File: src/rtl/matrix_pkg.sv
// Shared definitions for the 3x3 matrix loader and the downstream result serializer.
package matrix_pkg;

    localparam int unsigned DW       = 8;
    localparam int unsigned N        = 3;
    localparam int unsigned NUM_ELEM = 2 * N * N;
    localparam int unsigned IDX_W    = 5;

    typedef enum logic [1:0] {
        FILL  = 2'd0,
        ISSUE = 2'd1,
        ACK   = 2'd2,
        WAIT  = 2'd3
    } state_t;

    // Row-major flat index of element (r,c) within one N x N matrix.
    function automatic int unsigned idx(input int unsigned r, input int unsigned c);
        return N * r + c;
    endfunction

endpackage

File: src/rtl/matrix_loader_operand_regfile.sv
// Operand storage: 2*N*N elements written one at a time, exposed as two flat matrix buses.
module operand_regfile
    import matrix_pkg::IDX_W;
    import matrix_pkg::idx;
#(
    parameter int unsigned DW = matrix_pkg::DW,
    parameter int unsigned N  = matrix_pkg::N
) (
    input  logic                 clk,
    input  logic                 rst,
    input  logic                 we,
    input  logic [IDX_W-1:0]     addr,
    input  logic [DW-1:0]        wdata,
    output logic [N*N*DW-1:0]    a_flat,
    output logic [N*N*DW-1:0]    b_flat
);

    localparam int unsigned MAT   = N * N;
    localparam int unsigned DEPTH = 2 * MAT;

    logic [DW-1:0] mem [DEPTH];

    // Element storage; reset clears every operand and beats a simultaneous write.
    always_ff @(posedge clk) begin
        if (rst) begin
            for (int i = 0; i < DEPTH; i++) begin
                mem[i] <= '0;
            end
        end else if (we) begin
            for (int i = 0; i < DEPTH; i++) begin
                if (addr == IDX_W'(i)) begin
                    mem[i] <= wdata;
                end
            end
        end
    end

    // Stream order is row-major, so element (r,c) of A sits at idx(r,c) and B follows A.
    for (genvar r = 0; r < N; r++) begin : g_row
        for (genvar c = 0; c < N; c++) begin : g_col
            localparam int unsigned K = idx(r, c);
            assign a_flat[DW*K +: DW] = mem[K];
            assign b_flat[DW*K +: DW] = mem[MAT + K];
        end
    end

endmodule

File: src/rtl/matrix_loader.sv
// Feeds 18 streamed operands to the 3x3 MAC-array multiplier, pulses Load and tracks Done.
module matrix_loader
    import matrix_pkg::IDX_W;
    import matrix_pkg::NUM_ELEM;
    import matrix_pkg::state_t;
    import matrix_pkg::FILL;
    import matrix_pkg::ISSUE;
    import matrix_pkg::ACK;
    import matrix_pkg::WAIT;
#(
    parameter int unsigned DW          = matrix_pkg::DW,
    parameter int unsigned N           = matrix_pkg::N,
    parameter int unsigned ACK_TIMEOUT = 15
) (
    input  logic                 clk,
    input  logic                 Reset,
    input  logic [DW-1:0]        in_data,
    input  logic                 in_valid,
    output logic                 in_ready,
    output logic [N*N*DW-1:0]    A_flat,
    output logic [N*N*DW-1:0]    B_flat,
    output logic                 mat_load,
    input  logic                 mat_done,
    output logic                 busy,
    output logic                 result_valid,
    output logic [IDX_W-1:0]     elem_idx,
    output logic                 timeout_err
);

    // The element counter, operand map and multiplier interface are all fixed at 3x3.
    if (N != 3) begin : g_bad_n
        $error("matrix_loader: only N=3 is supported");
    end

    localparam int unsigned CNT_W = $clog2(ACK_TIMEOUT + 1);
    localparam logic [IDX_W-1:0] LAST_IDX = IDX_W'(NUM_ELEM - 1);

    state_t             state;
    state_t             state_nxt;
    logic [CNT_W-1:0]   cnt;
    logic [CNT_W-1:0]   cnt_nxt;
    logic [IDX_W-1:0]   idx_nxt;
    logic               busy_nxt;
    logic               load_nxt;
    logic               rv_nxt;
    logic               ready_nxt;
    logic               tmo_nxt;
    logic               wr_en_c;
    logic               xfer_c;
    logic               last_c;
    logic               expired_c;

    assign xfer_c    = in_valid && in_ready;
    assign last_c    = (elem_idx == LAST_IDX);
    assign expired_c = (cnt == CNT_W'(ACK_TIMEOUT - 1));

    // State register.
    always_ff @(posedge clk) begin
        if (Reset) begin
            state <= FILL;
        end else begin
            state <= state_nxt;
        end
    end

    // Next-state logic; ACK gives up after ACK_TIMEOUT cycles without Done falling.
    always_comb begin
        state_nxt = state;
        case (state)
            FILL:    if (xfer_c && last_c) state_nxt = ISSUE;
            ISSUE:   if (mat_done) state_nxt = ACK;
            ACK: begin
                if (!mat_done) begin
                    state_nxt = WAIT;
                end else if (expired_c) begin
                    state_nxt = FILL;
                end
            end
            WAIT:    if (mat_done) state_nxt = FILL;
            default: state_nxt = FILL;
        endcase
    end

    // Output and counter next values; Load and in_ready follow the next state so they are registered.
    always_comb begin
        idx_nxt   = elem_idx;
        cnt_nxt   = '0;
        busy_nxt  = busy;
        tmo_nxt   = timeout_err;
        rv_nxt    = 1'b0;
        wr_en_c   = 1'b0;
        load_nxt  = (state_nxt == ACK);
        ready_nxt = (state_nxt == FILL);
        case (state)
            FILL: begin
                if (xfer_c) begin
                    wr_en_c  = 1'b1;
                    busy_nxt = 1'b1;
                    idx_nxt  = last_c ? '0 : elem_idx + IDX_W'(1);
                end
            end
            ACK: begin
                if (mat_done) begin
                    if (expired_c) begin
                        tmo_nxt  = 1'b1;
                        busy_nxt = 1'b0;
                    end else begin
                        cnt_nxt = cnt + CNT_W'(1);
                    end
                end
            end
            WAIT: begin
                if (mat_done) begin
                    rv_nxt   = 1'b1;
                    busy_nxt = 1'b0;
                end
            end
            default: ;
        endcase
    end

    // Registered outputs and counters; in_ready comes out of reset already high.
    always_ff @(posedge clk) begin
        if (Reset) begin
            in_ready     <= 1'b1;
            mat_load     <= 1'b0;
            busy         <= 1'b0;
            result_valid <= 1'b0;
            timeout_err  <= 1'b0;
            elem_idx     <= '0;
            cnt          <= '0;
        end else begin
            in_ready     <= ready_nxt;
            mat_load     <= load_nxt;
            busy         <= busy_nxt;
            result_valid <= rv_nxt;
            timeout_err  <= tmo_nxt;
            elem_idx     <= idx_nxt;
            cnt          <= cnt_nxt;
        end
    end

    operand_regfile #(
        .DW (DW),
        .N  (N)
    ) u_regfile (
        .clk    (clk),
        .rst    (Reset),
        .we     (wr_en_c),
        .addr   (elem_idx),
        .wdata  (in_data),
        .a_flat (A_flat),
        .b_flat (B_flat)
    );

endmodule
File: config.mk
export PLATFORM = asap7
export DESIGN_NAME = matrix_loader
export DESIGN_NICKNAME = d
export VERILOG_FILES = /design/src/rtl/matrix_pkg.sv /design/src/rtl/matrix_loader_operand_regfile.sv /design/src/rtl/matrix_loader.sv
export SDC_FILE = /design/constraint.sdc
export NUM_CORES = 1
export LEC_CHECK = 0
export ABC_AREA = 1
export BUFFER_PORTS_ARGS = -buffer_cell BUFx2_ASAP7_75t_R
export CAP_MARGIN = 20
export CELL_PAD_IN_SITES_DETAIL_PLACEMENT = 2
export CELL_PAD_IN_SITES_GLOBAL_PLACEMENT = 2
export CORE_MARGIN = 1.5
export CORE_UTILIZATION = 35
export CORNER = BC
export CTS_BUF_LIST = BUFx4_ASAP7_75t_R BUFx8_ASAP7_75t_R
export DETAILED_ROUTE_END_ITERATION = 10
export PLACE_DENSITY = 0.82
export SLEW_MARGIN = 20
export SYNTH_ARGS = -nofsm -noshare
export SYNTH_HDL_FRONTEND = slang
export SYNTH_HIERARCHICAL = 1
export SYNTH_MINIMUM_KEEP_SIZE = 0
export SYNTH_SLANG_ARGS = --single-unit
File: constraint.sdc
# times in ps, capacitances in fF
create_clock -name clk -period 180 [get_ports clk]
set_input_delay 18 -clock clk [delete_from_list [all_inputs] [get_ports clk]]
set_output_delay 18 -clock clk [all_outputs]
set_load 2 [all_outputs]
==> impl_results.md, run 1 <==
- Ant diodes: 0
- GRT overflow: 0
- Total GRT Usage: 7.94%
- Vias per Instance: 6.30
- Post-synth top area cell: DFFHQNx1
- Largest net degree at the start of global routing: 19
- Critical path required time: 237 ps
- Static Leakage: roughly 95 nW
- Global-route wire length before repair: 4.34 mm
- Clock Latency Late Sink: 60 ps
- Core Area: 319 sq um
- CTS tree: built
- R2R Setup Slk: -3 ps
- Critical Path End Type: flip-flop
- Status: complete, but fails checks
- RR Endpoint: u_regfile/mem[17][6]
- Mapped cell area: 113 sq um
- Pins over their slew limit: 0
- CTS Buffer Depth: 2
- Worst Reg-to-Reg Cells: 9
- Syn. warnings: 33
- I/O pins: 166
- Period utilization: 102%
- Routability cong.: 0.532
- Hold_sp: in_data[2]
- Number of global-route vias before repair: around 7700
- Synthesis-to-finish area growth: 28.7%
- Pwr/cell area: around 19000 mW/mm^2
- H-tree levels: 4
- Initial Util: 35.4%
- Cells after DPL: 1098
- MaxCap Viol Count: 0
- CP arrival: 240 ps
- Setup CP Type: reg2reg
- Die width: 21.0 um
- VDD IR-drop max: between 0.006 and 0.007 V
- Mean post-synth cell area: 0.146 sq um
- Worst setup SP type: flip-flop
- DP Wirelength: around 2.2 mm
- Clock Tree Root: BUFx4
- Critical-path cell list: INVx4 > NAND2x2 > NOR2x2 > BUFx6f > BUFx3 > NAND2x2 > NOR2x2 > NAND3x1 > OAI21x1
- Layout Nets: 1060
- Via count: 7519
- Sequential share of the synthesized area: 41.2%
- Final WL: ~2.9 mm
- Core Util, Final: between 40% and 50%
- Worst-path clk slew: 16 ps
- Area contributors post-synth: DFFHQNx1 (41%), NAND3x1 (19%), OAI21x1 (17%)
- RSZ-0062 raised after global routing: true
- TritonRoute pass-1 iters: 4
- Die Ht: 21.0 um
- Worst Clk Skew: approximately 4.4 ps
- Failing checks: negative setup slack
- Final Setup Violations: 39
- Syn Inst Count: 775
- Rows: 66
- Clk sinks: 160
- Final antenna-violating net count: 0
- Hold path cells: 3
- CTS buffer count: 17
- DIE AREA: 440 sq um
- Layout cell share with drive strength beyond 1: 38.6%
- Post-synth top area share: ~41%
- Starting DRT DRC Count: 97
- Hold Crit Class: in2reg
- Routed WL per cell: 2.39 um
- Fin worst setup slack: -3.45 ps
- FF-to-FF Start: in_ready
- Setup TNS: -42.3 ps
- Fin cells: 1193
- DRC: 0
- Syn Nets: ~790
- IO Port Bufs: between 150 and 200
- CP max-delay cell: DFFHQNx1
- Simple-Gate Fraction of Synth Area: 28.6%
- Largest family of logic cells by synthesized area: simple AND/OR/NAND/NOR gates
- Max Freq: 5.45 GHz
- Worst path max stage delay: 47 ps
- Compound-Gate Fraction of Synth Area: 18.3%
- Hold EP: u_regfile/mem[13][2]
- Synth Register Bits: 160
- Post-synth cell types: 34
- Xor and xnor fraction of the mapped netlist area: 0.142%
- Fin. Hold Viols: 0
- Fin Hold WS: 2.98 ps
- Slew headroom: 56.3%
- Max Fanout on Critical Path: 8
- Worst Max-Slew Pin Slew: 140 ps
- Final min period: 183 ps
- Adder-Cell Fraction of Synth Area: 0%
-- synth_stat cells --
cell type  count
BUFx2          8
AOI21x1        3
NAND3x1      137
AO21x1         2
NAND2x2        7
NOR2x1        13
BUFx3         14
OAI21x1      164
INVx6          1
AND2x2         4
AO32x1         1
NAND2x1       29
OAI22x1        1
DFFHQNx1     160
BUFx16f        8
BUFx6f         1
XOR2x2         1
BUFx12f        2
INVx3          4
INVx1        161
INVx4          1
BUFx4f         1
OA21x2         4
AO21x2         1
NAND3x2        3
NOR3x1         4
BUFx5          1
INVx2          9
AND3x1         4
OA211x2        1
OR4x1          1
NOR2x2        22
AO22x1         1
AND2x4         1
-- flip-flops by register name (all words and copies together) (netlist names) --
| register | count |
|---|---|
| cnt | 4 |
| in_ready | 1 |
| timeout_err | 1 |
| state | 2 |
| result_valid | 1 |
| mat_load | 1 |
| busy | 1 |
| u_regfile/mem | 144 |
| elem_idx | 5 |
-- power by group --
| part | total [mW] | leakage [nW] | internal (mW) | switching, mW |
|---|---|---|---|---|
| logic | 0.358 | 64.7 | 0.125 | 0.233 |
| clock network | 1.07 | 3.71 | 0.496 | 0.572 |
| registers | 1.37 | 26.4 | 1.36 | 0.0112 |
-- logic make-up after synthesis --
group | after synthesis
buf+inv | 211
xor+xnor | 1
flops | 160
simple gates | 225
compound gates | 178
-- how the worst max path moves through the flow --
stage,from,endpoint,slack (ps),cells past startpoint
floorplan,state[0],u_regfile/mem[2][1],-14,8
global placement,in_ready,u_regfile/mem[11][7],-5,9
detailed placement,in_ready,u_regfile/mem[11][7],-7,9
CTS,in_ready,u_regfile/mem[3][3],-3,8
global route,in_ready,u_regfile/mem[10][1],-9,9
finish,in_ready,u_regfile/mem[17][6],-3,9
-- final cells by class --
class | count | area, sq um
tap | 132 | 3.85
fill | 1901 | 174
inverter | 176 | 8.19
timing repair buffer | 289 | 26.2
clock inverter | 14 | 1.34
sequential | 160 | 46.7
clock buffer | 18 | 3.08
multi-input combinational | 404 | 56.3
-- layer usage --
metal	up-vias	global-route usage [%]	wire length [um]
M1	2981	-	-
M2	4163	17.8	1190
M3	266	16.3	1410
M4	109	2.43	166
M5	0	2.08	89
M6	0	0	0
M7	-	0	0
-- stage by stage --
step / setup slack [ps] / total power, mW / cell area (sq um)
2_1_floorplan: -14.0 / 1.67 / 117
3_3_place_gp: -4.63 / 1.71 / 132
3_5_place_dp: -6.68 / 1.71 / 132
4_1_cts: -2.52 / 2.79 / 141
5_1_grt: -9.42 / 2.86 / 146
6_report: -3.45 / 2.79 / 146
-- worst max-delay path, delay by kind of cell (launching register included) --
kind	cells	cell delay, ps
DFF	1	47
AOI/OAI and AO/OA	1	10
buffers and inverters	3	40
and+or+nand+nor	5	75
-- repair_timing --
item / 4_1_cts / 5_1_grt
hold buffers: 8 / 0
cloned: 0 / 2
resized for setup: 15 / 26
setup buffers: 32 / 21
endpoints found under the setup margin: 147 / 151
endpoints found under the hold margin: 24 / 0
pin swaps: 47 / 51
-- cell usage in the layout (no fill, tap or decap), types with 2 or more instances in the layout --
| cell | count |
|---|---|
| BUFx2 | 170 |
| OAI21x1 | 164 |
| DFFHQNx1 | 159 |
| INVx1 | 157 |
| NAND3x1 | 115 |
| BUFx3 | 65 |
| BUFx6f | 49 |
| NAND2x1 | 28 |
| NAND3x2 | 25 |
| NOR2x2 | 23 |
| BUFx8 | 17 |
| NOR2x1 | 12 |
| INVx2 | 9 |
| INVx3 | 9 |
| INVx4 | 8 |
| NAND2x2 | 8 |
| INVx6 | 5 |
| AND3x1 | 4 |
| AND2x2 | 4 |
| OA21x2 | 4 |
| AOI21x1 | 3 |
| NOR3x1 | 3 |
| BUFx12f | 3 |
| AO21x1 | 2 |
| INVx5 | 2 |
| BUFx4f | 2 |
Power figures use the tool's default switching activity.
==> run 2: changes to the inputs <==
--- a/config.mk
+++ b/config.mk
@@ -10,6 +10,7 @@
 export CAP_MARGIN = 20
 export CELL_PAD_IN_SITES_DETAIL_PLACEMENT = 2
 export CELL_PAD_IN_SITES_GLOBAL_PLACEMENT = 2
+export CORE_ASPECT_RATIO = 0.75
 export CORE_MARGIN = 1.5
 export CORE_UTILIZATION = 35
 export CORNER = BC
==> run 2 against run 1 <==
  * The run still ends with negative setup slack unresolved
  * Count of clock-buffer cells in the layout is 4 higher
  * Final area is 2.0% lower
  * Sequential share of layout area increased by 0.64 points
  * Final cell count shrank 3.8%
  * Via count is 0.49% higher
  * Critical endpoint is now u_regfile/mem[0][5]
  * Largest cell class unchanged
  * Highest routed layer unchanged
==> impl_results.md, run 2 (synthesis results as in run 1) <==
- Status: complete, but fails checks
- Failing checks: negative setup slack
- Pint: around 2 mW
- Commonest non-fill, non-tap cell in the layout: BUFx2
- Total power: 2.73 mW
- H-tree levels: 4
- DRC: 0
- CTS tree: built
- Worst-path clk slew: 14 ps
- DP Wirelength: 2.15 mm
- R2R Setup Slk: -4 ps
- Sw Share: 26.6%
- Hold EP: u_regfile/mem[6][3]
- Routed WL per cell: 2.50 um
- Fin. Hold Viols: 0
- Routed wl M3: about 1.4 mm
- Final WL: 2.88 mm
- Max reg flops: ~140
- Rows: 57
- Fin cells: 1148
- Starting DRT DRC Count: 100
- Commonest non-fill, non-tap cells in the layout: BUFx2 (172), OAI21x1 (164), DFFHQNx1 (159)
- RSZ-0062 raised after global routing: true
- Clk sinks: 160
- Die Ht: 18.6 um
- Biggest register: u_regfile/mem
- FF-to-FF Start: in_ready
- Layout Nets: 1037
- GRT overflow: 0
- Slew headroom: 56.2%
- TritonRoute pass-1 iters: 4
- Max Fanout on Critical Path: 8
- Final Setup Violations: 59
- Clock Tree Root: BUFx4
- MaxCap Viol Count: 0
- Hold path cells: 4
- Critical Path End Type: flip-flop
- M2 wire length: 1.24 mm
- CP arrival: 231 ps
- Core Area: 319 sq um
- Seq pwr share: around half
- Fin worst setup slack: -4.08 ps
- Pwr/cell area: around 19000 mW/mm^2
- Final min period: approximately 180 ps
- VDD IR-drop max: 0.00831 V
- Critical path required time: 227 ps
- Setup CP Type: reg2reg
- Hold Crit Class: in2reg
- I/O pins: about 170
- Largest net degree at the start of global routing: 19
- Total GRT Usage: 7.90%
- Layout cell share with drive strength beyond 1: 36.9%
- CTS buffer count: 17
- Clock Latency Late Sink: between 60 and 70 ps
- Vias per Instance: 6.58
- Clk pwr share: 37.2%
- IO Port Bufs: 165
- Hold_sp: in_data[3]
- Logic pwr share: 12.6%
- Worst Max-Slew Pin Slew: 140 ps
- Ant diodes: 0
- Worst Clk Skew: 5.73 ps
- Die width: 23.8 um
- Worst setup SP type: flip-flop
- Pins over their slew limit: 0
- Routability cong.: 0.545
- DIE AREA: 441 sq um
- Period utilization: 102%
- RR Endpoint: u_regfile/mem[0][5]
- Worst Reg-to-Reg Cells: 9
- P_sw: ~730 uW
- CTS Buffer Depth: 2
- M4 WL post-DR: 180 um
- Max Freq: 5.43 GHz
- Via count: 7556
- Static Leakage: between 90 and 100 nW
- Post-place setup slack: -17.9 ps
- Final antenna-violating net count: 0
- Global-route wire length before repair: 4.32 mm
- Number of global-route vias before repair: 7604
- Cells after DPL: roughly 1100
- Setup TNS: -115 ps
- Core Util, Final: 44.8%
- Initial Util: 35.5%
- Synthesis-to-finish area growth: 26.2%
- Biggest regs: u_regfile/mem (144), elem_idx (5), cnt (4)
## run 2: changes by cell type in the layout (fill, tap and decap cells not counted), moves of 2 or more
cell,previous run,this run
BUFx12f,3,8
BUFx2,170,172
BUFx3,65,45
BUFx4,1,3
BUFx6f,49,40
BUFx8,17,19
INVx2,9,12
INVx4,8,2
INVx6,5,1
NAND3x1,115,117
NAND3x2,25,23
## run 2: repair_timing
| item | in CTS | in global routing |
|---|---|---|
| setup buffers | 26 | 12 |
| setup endpoints to repair | 121 | 147 |
| pin swaps | 22 | 34 |
| endpoints found under the hold margin | 27 | 0 |
| hold buffers | 9 | 0 |
| gates resized for setup | 6 | 29 |
| cloned | 1 | 1 |
## run 2: metrics by stage
stage,hold slack (ps),cell area (sq um)
floorplan,24.9,117
global placement,34.8,131
detailed placement,35.0,131
CTS,3.15,139
global route,1.83,143
finish,3.92,143
## run 2: power groups by stage
stage / Combinational, mW / Sequential, mW / Clock (mW)
after global placement: 0.296 / 1.42 / 0
final: 0.346 / 1.37 / 1.02
after CTS: 0.327 / 1.37 / 1.03
after floorplan: 0.256 / 1.42 / 0
after global routing: 0.359 / 1.37 / 1.07
after detailed placement: 0.298 / 1.42 / 0
## run 2: how the worst max path moves through the flow
stage | start | endpoint | slack (ps) | cells after the start
6_report | in_ready | u_regfile/mem[0][5] | -4 | 9
5_1_grt | in_ready | u_regfile/mem[2][6] | -11 | 9
4_1_cts | elem_idx[2] | elem_idx[2] | 0.7 | 3
3_5_place_dp | elem_idx[0] | u_regfile/mem[6][4] | -18 | 6
3_3_place_gp | elem_idx[0] | u_regfile/mem[6][1] | -14 | 6
2_1_floorplan | state[0] | u_regfile/mem[2][1] | -14 | 8
## run 2: routing by layer
metal  global-route usage, %  part of all wire [%]  vias up
M5                      1.98                   3.3        0
M1                         -                     -     2935
M2                      18.3                    43     4209
M6                         0                     0        0
M3                      15.6                    47      306
M7                         0                     0        -
M4                      2.57                   6.3      106
## run 2: cell type report
class	instances	area [sq um]
Fill cell	1891	176
Multi-Input combinational cell	404	56.0
Sequential cell	160	46.7
Timing Repair Buffer	266	24.5
Inverter	176	8.21
Clock buffer	22	3.63
Tap cell	114	3.32
Clock inverter	6	0.437
## run 2: worst max-delay path, cell delays in order (launching register included)
cell and delay, ps:
DFFHQNx1 47, INVx4 8, NAND2x2 9, NOR2x2 12
BUFx6f 17, NAND3x2 13, BUFx4f 21, OAI21x1 9
BUFx6f 18, OAI21x1 11
